<file path="src/rtl/exp_arbiter_16.sv">
// exp_arbiter_16: shares one exp_1_block_16 among NUM_REQ softmax lanes, routing results back by lane tag
// Ports: clock_i, reset_i (async, active-high); cfg_req_en_i lane enable mask latched when a batch starts;
//   req_data_i/req_valid_i/req_last_i lane samples, req_ready_o one-hot grant;
//   exp_data_o/exp_data_valid_o/exp_downscale_done_o drive the exp unit, exp_data_i/exp_data_valid_i return from it;
//   rsp_data_o shared result, rsp_valid_o/rsp_last_o one-hot per lane; all_done_o batch pulse; err_o sticky orphan result.
// Build option: EXP_ARB_FIXED_PRIO_EN selects fixed lowest-index priority instead of round-robin.
module exp_arbiter_16 #(
  parameter int DATA_SIZE = 16,
  parameter int NUM_REQ = 4,
  parameter int EXP_LATENCY = 1
) (
  input  logic                         clock_i,
  input  logic                         reset_i,
  input  logic [NUM_REQ-1:0]           cfg_req_en_i,
  input  logic [NUM_REQ*DATA_SIZE-1:0] req_data_i,
  input  logic [NUM_REQ-1:0]           req_valid_i,
  input  logic [NUM_REQ-1:0]           req_last_i,
  output logic [NUM_REQ-1:0]           req_ready_o,
  output logic [DATA_SIZE-1:0]         exp_data_o,
  output logic                         exp_data_valid_o,
  output logic                         exp_downscale_done_o,
  input  logic [DATA_SIZE-1:0]         exp_data_i,
  input  logic                         exp_data_valid_i,
  output logic [DATA_SIZE-1:0]         rsp_data_o,
  output logic [NUM_REQ-1:0]           rsp_valid_o,
  output logic [NUM_REQ-1:0]           rsp_last_o,
  output logic                         all_done_o,
  output logic                         err_o
);
  localparam int IW = $clog2(NUM_REQ);
  // one extra slot covers the registered issue stage ahead of the exp unit
  localparam int TD = EXP_LATENCY + 1;
  localparam int CW = $clog2(TD + 1);
  localparam int TS = 1 << CW;
  localparam logic [1:0] S_IDLE = 2'd0, S_RUN = 2'd1, S_DRAIN = 2'd2, S_DONE = 2'd3;
  logic [1:0] r_state;
  logic [NUM_REQ-1:0] r_en, r_fin, w_elig, w_gnt, w_fin_nxt;
  logic [IW-1:0] w_base, w_gidx, w_k;
  logic w_xfer, w_pop, w_last;
  logic [DATA_SIZE-1:0] w_data;
  logic [CW-1:0] r_cnt, w_wi;
  logic [IW-1:0] r_tg [TS];
  logic r_tl [TS];
`ifdef EXP_ARB_FIXED_PRIO_EN
  assign w_base = '0;
`else
  logic [IW-1:0] r_ptr;
  assign w_base = r_ptr;
  always_ff @(posedge clock_i or posedge reset_i)
    if (reset_i) r_ptr <= '0;
    else if (w_xfer) r_ptr <= (int'(w_gidx) == NUM_REQ - 1) ? '0 : w_gidx + 1'b1;
`endif
  assign w_elig = (r_state == S_RUN) ? r_en & ~r_fin & req_valid_i : '0;
  // scanning downward lets the lane closest to w_base win
  always_comb begin
    w_xfer = 1'b0;
    w_gidx = '0;
    w_k = '0;
    for (int i = NUM_REQ - 1; i >= 0; i--) begin
      w_k = IW'((int'(w_base) + i) % NUM_REQ);
      if (w_elig[w_k]) begin
        w_xfer = 1'b1;
        w_gidx = w_k;
      end
    end
  end
  assign w_gnt = NUM_REQ'(w_xfer) << w_gidx;
  assign req_ready_o = w_gnt;
  assign w_data = req_data_i[int'(w_gidx)*DATA_SIZE +: DATA_SIZE];
  assign w_last = req_last_i[w_gidx];
  assign w_fin_nxt = r_fin | (w_last ? w_gnt : '0);
  assign w_pop = exp_data_valid_i && r_cnt != '0;
  assign w_wi = r_cnt - CW'(w_pop);
  assign all_done_o = r_state == S_DONE;
  always_ff @(posedge clock_i or posedge reset_i)
    if (reset_i) begin
      r_state <= S_IDLE;
      r_en <= '0;
      r_fin <= '0;
      exp_data_o <= '0;
      exp_data_valid_o <= 1'b0;
      exp_downscale_done_o <= 1'b0;
    end else begin
      exp_data_valid_o <= w_xfer;
      exp_downscale_done_o <= 1'b0;
      if (w_xfer) exp_data_o <= w_data;
      r_fin <= w_fin_nxt;
      case (r_state)
        S_IDLE: if (|(req_valid_i & cfg_req_en_i)) begin
          r_state <= S_RUN;
          r_en <= cfg_req_en_i;
        end
        S_RUN: if (w_fin_nxt == r_en) begin
          r_state <= S_DRAIN;
          exp_downscale_done_o <= 1'b1;
        end
        S_DRAIN: if (r_cnt == '0) r_state <= S_DONE;
        default: begin
          r_state <= S_IDLE;
          r_fin <= '0;
        end
      endcase
    end
  // tag FIFO: oldest at slot 0, shifted on every returned result
  always_ff @(posedge clock_i or posedge reset_i)
    if (reset_i) begin
      r_cnt <= '0;
      for (int i = 0; i < TS; i++) begin
        r_tg[i] <= '0;
        r_tl[i] <= 1'b0;
      end
      rsp_data_o <= '0;
      rsp_valid_o <= '0;
      rsp_last_o <= '0;
      err_o <= 1'b0;
    end else begin
      r_cnt <= r_cnt + CW'(w_xfer) - CW'(w_pop);
      if (w_pop)
        for (int i = 0; i < TS - 1; i++) begin
          r_tg[i] <= r_tg[i+1];
          r_tl[i] <= r_tl[i+1];
        end
      if (w_xfer) begin
        r_tg[w_wi] <= w_gidx;
        r_tl[w_wi] <= w_last;
      end
      rsp_valid_o <= NUM_REQ'(w_pop) << r_tg[0];
      rsp_last_o <= NUM_REQ'(w_pop & r_tl[0]) << r_tg[0];
      if (w_pop) rsp_data_o <= exp_data_i;
      if (exp_data_valid_i && r_cnt == '0) err_o <= 1'b1;
    end
endmodule
</file>
<file path="config.mk">
export PLATFORM = ihp-sg13g2
export DESIGN_NAME = exp_arbiter_16
export DESIGN_NICKNAME = d
export VERILOG_FILES = /design/src/rtl/exp_arbiter_16.sv
export SDC_FILE = /design/constraint.sdc
export NUM_CORES = 1
export LEC_CHECK = 0
export BUFFER_PORTS_ARGS = -buffer_cell sg13g2_buf_2
export CAP_MARGIN = 40
export CORE_UTILIZATION = 38
export DETAILED_ROUTE_END_ITERATION = 10
export PLACE_DENSITY = 0.73
export SLEW_MARGIN = 15
export SYNTH_ARGS = -nofsm -noshare
export SYNTH_HDL_FRONTEND = slang
export SYNTH_SLANG_ARGS = --single-unit
export TNS_END_PERCENT = 100
</file>
<file path="constraint.sdc">
create_clock -name clock_i -period 2 [get_ports clock_i]
set_input_delay 0.2 -clock clock_i [delete_from_list [all_inputs] [get_ports clock_i]]
set_output_delay 0.2 -clock clock_i [all_outputs]
set_load 0.05 [all_outputs]
</file>
==> results.py, run 1 <==
metrics = {
    "routing": {
        "dr_total_vias": 2647,
        "avgRoutedWirePerCell_um": 28.7,
        "drc": 0,
        "dr.pass1.iters": 4,
        "via_per_inst": 5.78,
        "wl_um": 13200,
        "drt_iter0_drc": 158,
        "ant_nets": 0,
    },
    "min_path": {
        "min_path_type": "in -> reg",
    },
    "synthesis": {
        "synthXorXnorAreaFrac_pct": 0.474,
        "seq_area_frac_synth_pct": 55.2,
        "syn-cell-area_um2": 6120,
        "synth_comb_area_leader": "multiplexers",
        "ys_warn_count": 1,
        "synth.mux.area_fraction_pct": 26.6,
        "synth-compound-area-share_pct": 3.85,
        "synth-seq-cells": 69,
        "ys.flop_type": "dfrbpq_1",
        "synth_cells": 259,
        "synthSimpleGateAreaFrac_pct": 10.6,
        "syn_avg_cell_area_um2": 23.6,
        "synthesis.nets": 354,
        "synth_cell_types": 30,
    },
    "run_status": {
        "violations": "fanout limit",
        "status": "finished with violations",
    },
    "worst_setup_path": {
        "critPathMaxFanout": 5,
        "worstSetupPathType": "reg -> out",
        "r2r_start": "r_state[0]",
        "crit_chain": "nor2b_2 -> nand4_1 -> buf_1 -> a221oi_1 -> buf_2 -> and2_2 -> buf_2 -> and2_1 -> buf_4",
        "critPathLaunch": "r_state[0]",
        "cp-endpoint": "req_ready_o[3]",
        "rr_endpoint": "r_state[1]",
        "crit_arrival_ns": 1.72,
        "path_buf_inv": 4,
        "cp.required_ns": 1.80,
        "slowest_delay_ns": 0.22,
        "crit_top_cell": "buf_2",
        "setup.worst_path.start_class": "flip-flop",
        "crit_cells": 9,
        "cpMaxStageDelayCell": "dfrbpq_1",
        "crit_family": "simple AND/OR/NAND/NOR gates",
        "r2r_cells": 10,
        "r2r_slack_ns": 0.18,
        "worstSetupEndpointType": "output port",
    },
    "global_routing": {
        "grt_pass1_vias": 2902,
        "top_usage_layer": "Metal2",
        "grt_max_degree": 17,
        "metal3_usage_pct": 11.2,
        "grt_util_metal2_pct": 16.5,
        "grt_pass1_wl_um": 19800,
        "grtUsageTotal_pct": 6.76,
        "use_metal4_pct": 0,
        "antenna_found_initial": 0,
        "overflow": 0,
    },
    "floorplanning": {
        "dieArea_um2": 26200,
        "die_h_um": 162,
        "die_x_um": 162,
        "n_tap_cell": 0,
        "row_count": 33,
        "coreArea_um2": 15700,
        "io_pins": 143,
        "initial_core_util_pct": 38.9,
    },
    "place": {
        "dp_hpwl_um": 10500,
        "gp_congestion": 0.601,
        "io_buffers": 142,
    },
    "layout": {
        "num-nets-final": 544,
        "layout_common_cells": "154 x buf_2, 69 x dfrbpq_1, 54 x mux2_1, 26 x buf_1, 23 x inv_1",
        "syn2layout_area_growth_pct": 32.0,
        "ff_latch_area_um2": 3380,
        "diodes": 0,
        "fillers": 866,
        "drive_gt1_share_pct": 38.9,
        "final_common_cell": "buf_2",
        "multi_input_area_um2": 2540,
        "final_core_util_pct": 51.3,
    },
    "sta": {
        "setup_viol": 0,
        "tightest_slew_ns": 0.400,
        "drv_fanout": 1,
        "fmax_ghz": 0.522,
        "min_period_ns": 1.92,
        "tns_ns": 0,
        "fin_skew_ns": 0.00837,
        "finalCritPeriodShare_pct": 95.8,
        "hold_violations": 0,
        "slew_violations": 0,
        "slew_headroom_pct": 84.1,
    },
    "clocking": {
        "clk_path_buf_depth": 2,
        "htreeDepth": 4,
        "cts_num_sinks": 69,
        "clockRootBuffer": "buf_4",
        "path_clk_slew_ns": 0.03,
        "cts_tree": "built",
        "cts_buffers": 17,
        "clk_latency_ns": 0.33,
    },
    "flow_run": {
        "max_cap_violations": 0,
    },
    "power": {
        "leakagePower_nw": 539,
        "power.density_nw_per_um2": 844,
        "ir_drop_uv": 9800,
    },
}
## per-layer routing
layer	wire length, um	part of all wire, %
Metal5	0	0
Metal4	182	1.4
Metal3	5900	45
Metal2	7090	54
## registers in the layout, summed over array words and instances (netlist names)
| register | flops |
|---|---|
| rsp_data_o | 16 |
| r_ptr | 2 |
| r_fin | 4 |
| rsp_last_o | 4 |
| r_tg | 8 |
| r_state | 2 |
| exp_data_valid_o | 1 |
| exp_data_o | 16 |
| r_en | 4 |
| rsp_valid_o | 4 |
| r_tl | 4 |
| r_cnt | 2 |
| err_o | 1 |
| exp_downscale_done_o | 1 |
## synth_stat cells, drive strengths merged, types with 3 or more instances
cell    count  area [um^2]
mux2       54          980
a21oi       6         54.4
nor4        3         43.5
inv        12         65.3
buf        12          138
nand3b      3         38.1
and2        9         81.6
a221oi      3         43.5
dfrbpq     69         3380
nor2b       4         39.9
nor3       12          109
nor2       14          102
nand2      10         72.6
or2         4         36.3
mux4       17          648
and3        3         38.1
o21ai      10         90.7
## layout make-up
type | instances | share of cell area [%]
multi-input combinational | 166 | 31.5
timing repair buffer | 183 | 20.3
clock inverter | 11 | 0.741
sequential | 69 | 41.8
clock buffer | 17 | 4.85
inverter | 12 | 0.808
## cells by family (layout without fill, tap and decap cells)
group,count (synthesis),count (layout)
muxes,71,71
buffers and inverters,24,223
xor gates and xnor gates,2,2
and+or+nand+nor,70,70
DFF,69,69
AOI/OAI and AO/OA,23,23
## repair_timing
item / in CTS / in global routing
endpoints found under the setup margin: 4 / 5
resized for setup: 3 / 4
pin swaps: 1 / 4
hold endpoints to repair: 0 / 0
setup buffers: 1 / 10
hold buffers: 0 / 0
## metrics by stage
stage	total power, W	area [um^2]	hold slack [ns]	cells	setup WS [ns]
6_report	0.00682	8080	0.0607	458	0.0834
5_1_grt	0.00714	8080	0.0193	458	-0.0232
4_1_cts	0.00682	7990	0.0430	448	0.0310
3_5_place_dp	0.00578	7520	0.281	419	0.0513
3_3_place_gp	0.00572	7520	0.273	419	0.150
2_1_floorplan	0.00508	6120	0.270	259	0.280
## where the power goes
group	switching, W	internal, W	total [W]
combinational	0.00151	0.00137	0.00288
clock	0.000389	0.000618	0.00101
sequential	0.000227	0.00270	0.00293
total	0.00213	0.00469	0.00682
## how the worst min path moves through the flow
stage / cells past startpoint / to / start
final: 2 / rsp_data_o[2] / exp_data_i[2]
after global routing: 2 / rsp_data_o[2] / exp_data_i[2]
after CTS: 2 / rsp_data_o[2] / exp_data_i[2]
after detailed placement: 1 / err_o / err_o
after global placement: 1 / err_o / err_o
after floorplan: 1 / rsp_valid_o[1] / r_tg[7]
Note: power is estimated with default switching activity, not from simulation.
==> run 2: changes to the inputs <==
- CORE_UTILIZATION: 38 -> 50
- CTS_BUF_LIST: not set -> sg13g2_buf_8 sg13g2_buf_16
- PLACE_DENSITY: 0.73 -> 0.91
==> run 2 against run 1 <==
The run still ends with fanout limit unresolved. Clock-buffer cell count unchanged. Via count up 7.5%. Clock power up 67%. Combinational power up 2%. Cell count increased by 1.1%. First-iteration DRC count increased by 31%. Critical path type is now reg -> reg. Largest power group unchanged.
==> results.py, run 2 (same netlist as run 1, synthesis figures left out) <==
metrics = {
    "run_status": {
        "status": "finished with violations",
        "violations": "fanout limit",
    },
    "clocking": {
        "cts_buffers": 17,
        "clk_path_buf_depth": 2,
        "ctsHoldBuffers": 0,
        "clockRootBuffer": "buf_8",
        "htreeDepth": 4,
        "path_clk_slew_ns": 0.03,
        "cts_tree": "built",
        "cts_num_sinks": 69,
        "clk_latency_ns": 0.29,
    },
    "routing": {
        "drt_iter0_drc": 207,
        "avgRoutedWirePerCell_um": 30.2,
        "via_per_inst": 6.15,
        "dr_total_vias": 2846,
        "ant_nets": 0,
        "wl_um": 14000,
        "drc": 0,
        "dr.pass1.iters": 4,
    },
    "worst_setup_path": {
        "crit_arrival_ns": 2.11,
        "worstSetupEndpointType": "flip-flop",
        "cp.required_ns": 2.17,
        "setup.worst_path.start_class": "flip-flop",
        "worstSetupPathType": "reg -> reg",
        "critPathMaxFanout": 5,
    },
    "sta": {
        "hold_violations": 0,
        "slew_headroom_pct": 84.7,
        "fmax_ghz": 0.517,
        "setup_viol": 0,
        "drv_fanout": 1,
        "finalCritPeriodShare_pct": 96.7,
        "min_period_ns": 1.93,
        "slew_violations": 0,
        "tns_ns": 0,
        "tightest_slew_ns": 0.383,
        "fin_skew_ns": 0.00400,
    },
    "layout": {
        "drive_gt1_share_pct": 37.1,
        "syn2layout_area_growth_pct": 39.0,
        "num-nets-final": 549,
        "finalInstanceArea_um2": 8510,
        "diodes": 0,
        "fillers": 452,
        "layout_common_cells": "144 x buf_2, 69 x dfrbpq_1, 54 x mux2_1, 37 x buf_1, 23 x inv_1",
        "top_regs": "exp_data_o x16, rsp_data_o x16, r_tg x8",
        "final_common_cell": "buf_2",
    },
    "floorplanning": {
        "die_h_um": 146,
        "row_count": 28,
        "io_pins": 143,
        "dieArea_um2": 21200,
        "n_tap_cell": 0,
        "initial_core_util_pct": 52.6,
        "coreArea_um2": 11600,
        "die_x_um": 146,
    },
    "min_path": {
        "min_path_type": "in -> reg",
    },
    "place": {
        "place_area_um2": 7570,
        "io_buffers": 142,
        "gp_congestion": 0.601,
        "dp_hpwl_um": 10700,
    },
    "global_routing": {
        "grt_pass1_wl_um": 20900,
        "grt_pass1_vias": 2906,
        "overflow": 0,
        "grt_max_degree": 17,
        "antenna_found_initial": 0,
        "grtUsageTotal_pct": 8.85,
    },
    "flow_run": {
        "max_cap_violations": 0,
    },
    "power": {
        "ir_drop_uv": 10500,
        "leakagePower_nw": 279,
        "power.density_nw_per_um2": 894,
    },
}
[run 2: cell count changes in the layout (fill, tap and decap cells not counted), sizes merged]
| cell | delta |
|---|---|
| buf | +5 |
[run 2: final timing paths]
path                                       end  slack [ns]            from  cells past startpoint
worst max-delay path                r_state[1]        0.07      r_state[0]                     11
worst min-delay path            rsp_data_o[12]         0.1  exp_data_i[12]                      2
worst max register to register      r_state[1]        0.07      r_state[0]                     11
worst min register to register           err_o        0.29           err_o                      1
max in group asynchronous              r_en[1]        1.20         reset_i                      5
min in group asynchronous        rsp_data_o[4]        0.23         reset_i                      2
[run 2: cell type report]
class                           instances  area (um^2)  area share (%)
Multi-Input combinational cell        166         2540            29.9
Sequential cell                        69         3380            39.7
Clock buffer                           17          749            8.80
Inverter                               12         65.3           0.767
Clock inverter                         11         59.9           0.703
Timing Repair Buffer                  188         1710            20.1
[run 2: power by group]
| group | total (W) | internal (W) | switching [W] |
|---|---|---|---|
| Sequential | 0.00296 | 0.00272 | 0.000245 |
| Clock | 0.00169 | 0.00121 | 0.000484 |
| Combinational | 0.00295 | 0.00139 | 0.00156 |
| Total | 0.00761 | 0.00532 | 0.00228 |
[run 2: routing by layer]
metal / global-route usage [%] / up-vias / share of wire, % / routed length [um]
Metal1: - / 1416 / - / -
Metal2: 22.7 / 1298 / 51 / 7080
Metal3: 13.7 / 132 / 44 / 6160
Metal4: 0.109 / 0 / 5.3 / 746
Metal5: 0 / - / 0 / 0
[run 2: timing repair]
item | in CTS | in global routing
endpoints found under the hold margin | 0 | 0
gates resized for setup | 1 | 5
pin swaps | 3 | 7
gates cloned | 0 | 0
setup buffers | 3 | 11
endpoints found under the setup margin | 4 | 3
[run 2: critical path, cell delays in order, from the launching register on]
cell	delay, ns
dfrbpq_1	0.21
nor2b_2	0.16
nand4_1	0.21
buf_1	0.15
o21ai_1	0.05
a221oi_1	0.14
buf_1	0.11
buf_1	0.11
o21ai_1	0.19
xor2_1	0.13
nor4_2	0.21
a21o_1	0.15
[run 2: stage by stage]
stage	hold WS [ns]	instances	worst slack, ns	power [W]	utilization (%)
final	0.0998	463	0.0669	0.00761	73.2
after global routing	0.0922	463	-0.0649	0.00792	73.2
after CTS	0.0771	452	0.0156	0.00756	72.2
after detailed placement	0.288	421	0.0927	0.00579	65.0
after global placement	0.283	421	0.234	0.00569	65.0
after floorplan	0.270	259	0.280	0.00508	-
==> run 3: changes to the inputs <==
- CELL_PAD_IN_SITES_DETAIL_PLACEMENT: not set -> 1
- CELL_PAD_IN_SITES_GLOBAL_PLACEMENT: not set -> 1
- CORE_UTILIZATION: 50 -> 40
- PLACE_DENSITY: 0.91 -> 0.9
==> run 3 against run 2 <==
The flow finishes with violations (fanout limit, setup timing). Largest power group is now combinational logic. Clock power is essentially flat. Power up 3.2%. Flip-flop and latch count did not move. Clock-buffer cell count did not move. Utilization is 15 points lower. Register-to-register slack lost 0.22 ns. Clock skew grew 0.0012 ns. Combinational power increased by 7.8%.
==> results.py, run 3 (same netlist as run 1, synthesis figures left out) <==
metrics = {
    "worst_setup_path": {
        "worstSetupPathType": "reg -> reg",
        "crit_arrival_ns": 2.33,
        "critPathMaxFanout": 5,
        "cp.required_ns": 2.17,
        "worstSetupEndpointType": "flip-flop",
        "setup.worst_path.start_class": "flip-flop",
    },
    "global_routing": {
        "grt_max_degree": 17,
        "grt_pass1_vias": 2957,
        "antenna_found_initial": 0,
        "overflow": 0,
        "grt_pass1_wl_um": 21500,
        "grtUsageTotal_pct": 7.67,
    },
    "flow_run": {
        "max_cap_violations": 0,
    },
    "routing": {
        "dr.pass1.iters": 4,
        "avgRoutedWirePerCell_um": 32.4,
        "wl_um": 15800,
        "via_per_inst": 6.05,
        "drt_iter0_drc": 144,
        "ant_nets": 0,
        "drc": 0,
        "dr_total_vias": 2954,
    },
    "sta": {
        "slew_headroom_pct": 78.6,
        "setup_viol": 4,
        "hold_ws_ns": 0.101,
        "hold_violations": 0,
        "slew_violations": 0,
        "fin_skew_ns": 0.00521,
        "fmax_ghz": 0.464,
        "worst_slack_ns": -0.157,
        "min_period_ns": 2.16,
        "tns_ns": -0.225,
        "drv_fanout": 1,
        "tightest_slew_ns": 0.537,
        "finalCritPeriodShare_pct": 108,
    },
    "clocking": {
        "cts_tree": "built",
        "clk_path_buf_depth": 2,
        "htreeDepth": 4,
        "cts_num_sinks": 69,
        "path_clk_slew_ns": 0.03,
        "clk_latency_ns": 0.29,
        "cts_buffers": 17,
        "clockRootBuffer": "buf_8",
        "ctsHoldBuffers": 0,
    },
    "layout": {
        "ff_latch_area_um2": 3380,
        "finalInstanceArea_um2": 8650,
        "fillers": 927,
        "diodes": 0,
        "multi_input_area_um2": 2540,
        "final_core_util_pct": 58.0,
        "layout_common_cells": "147 x buf_2, 68 x dfrbpq_1, 62 x buf_1, 54 x mux2_1, 23 x inv_1",
        "final_cells": 488,
        "top_regs": "exp_data_o x16, rsp_data_o x16, r_tg x8",
        "num-nets-final": 574,
        "final_common_cell": "buf_2",
        "drive_gt1_share_pct": 35.2,
        "syn2layout_area_growth_pct": 41.3,
    },
    "floorplanning": {
        "io_pins": 143,
        "dieArea_um2": 25200,
        "die_h_um": 159,
        "initial_core_util_pct": 41.0,
        "n_tap_cell": 0,
        "row_count": 32,
        "coreArea_um2": 14900,
        "die_x_um": 159,
    },
    "place": {
        "gp_congestion": 0.598,
        "io_buffers": 142,
        "dp.cells": 414,
        "dp_hpwl_um": 11300,
        "place_area_um2": 7490,
    },
    "power": {
        "leakagePower_nw": 415,
        "p_clk_share_pct": 21.8,
        "comb_power_share_pct": 40.6,
        "power.switching_w": 0.00243,
        "swShare_pct": 31.0,
        "ir_drop_uv": 13300,
        "power.density_nw_per_um2": 907,
        "pwr-share-seq_pct": 37.7,
        "intPower_w": 0.00542,
    },
    "run_status": {
        "status": "finished with violations",
        "violations": "fanout limit, setup timing",
    },
    "min_path": {
        "min_path_type": "in -> reg",
    },
}
[run 3: layout make-up]
cell class	instances	area share [%]
Timing Repair Buffer	213	21.4
Clock buffer	17	8.67
Multi-Input combinational cell	166	29.4
Inverter	12	0.755
Clock inverter	11	0.692
Sequential cell	69	39.1
[run 3: metal layers]
layer	vias to the layer above	routed length, um	track usage (%)
Metal1	1470	-	-
Metal2	1396	8840	20.2
Metal3	86	6410	11.5
Metal4	2	576	0.107
Metal5	-	0	0
[run 3: final timing paths]
kind,from,to,slack [ns],cells past startpoint
worst max-delay path,r_state[0],exp_downscale_done_o,-0.16,23
worst min-delay path,exp_data_i[12],rsp_data_o[12],0.10,2
min in group asynchronous,reset_i,rsp_data_o[13],0.28,2
max in group asynchronous,reset_i,r_tg[6],1.18,4
worst min register to register,err_o,err_o,0.28,1
worst max register to register,r_state[0],exp_downscale_done_o,-0.16,23
[run 3: what timing repair did]
action | in CTS | in global routing
endpoints found under the hold margin | 0 | 0
setup endpoints to repair | 4 | 15
gates resized for setup | 1 | 4
setup buffers | 3 | 43
pin swaps | 1 | 3
[run 3: stage by stage]
stage | power [W] | setup slack, ns
4_1_cts | 0.00753 | 0.0228
3_3_place_gp | 0.00569 | 0.155
2_1_floorplan | 0.00508 | 0.280
3_5_place_dp | 0.00578 | 0.00318
5_1_grt | 0.00819 | -0.319
6_report | 0.00785 | -0.157
[run 3: worst max-delay path: stages (launching register included)]
cell	delay (ns)
dfrbpq_2	0.21
nor2b_2	0.17
buf_1	0.10
buf_1	0.07
buf_1	0.06
buf_1	0.07
buf_1	0.07
buf_1	0.08
buf_1	0.08
buf_1	0.07
buf_1	0.08
buf_1	0.07
buf_1	0.08
buf_1	0.08
buf_1	0.07
buf_1	0.07
buf_1	0.07
buf_1	0.07
buf_1	0.07
buf_1	0.08
buf_1	0.07
buf_1	0.07
buf_1	0.08
and2_1	0.09
[run 3: power by group through the flow]
stage | combinational [W] | sequential [W] | clock (W)
2_1_floorplan | 0.00160 | 0.00348 | 0
3_3_place_gp | 0.00276 | 0.00294 | 0
3_5_place_dp | 0.00282 | 0.00296 | 0
4_1_cts | 0.00286 | 0.00295 | 0.00173
5_1_grt | 0.00338 | 0.00302 | 0.00179
6_report | 0.00318 | 0.00296 | 0.00171
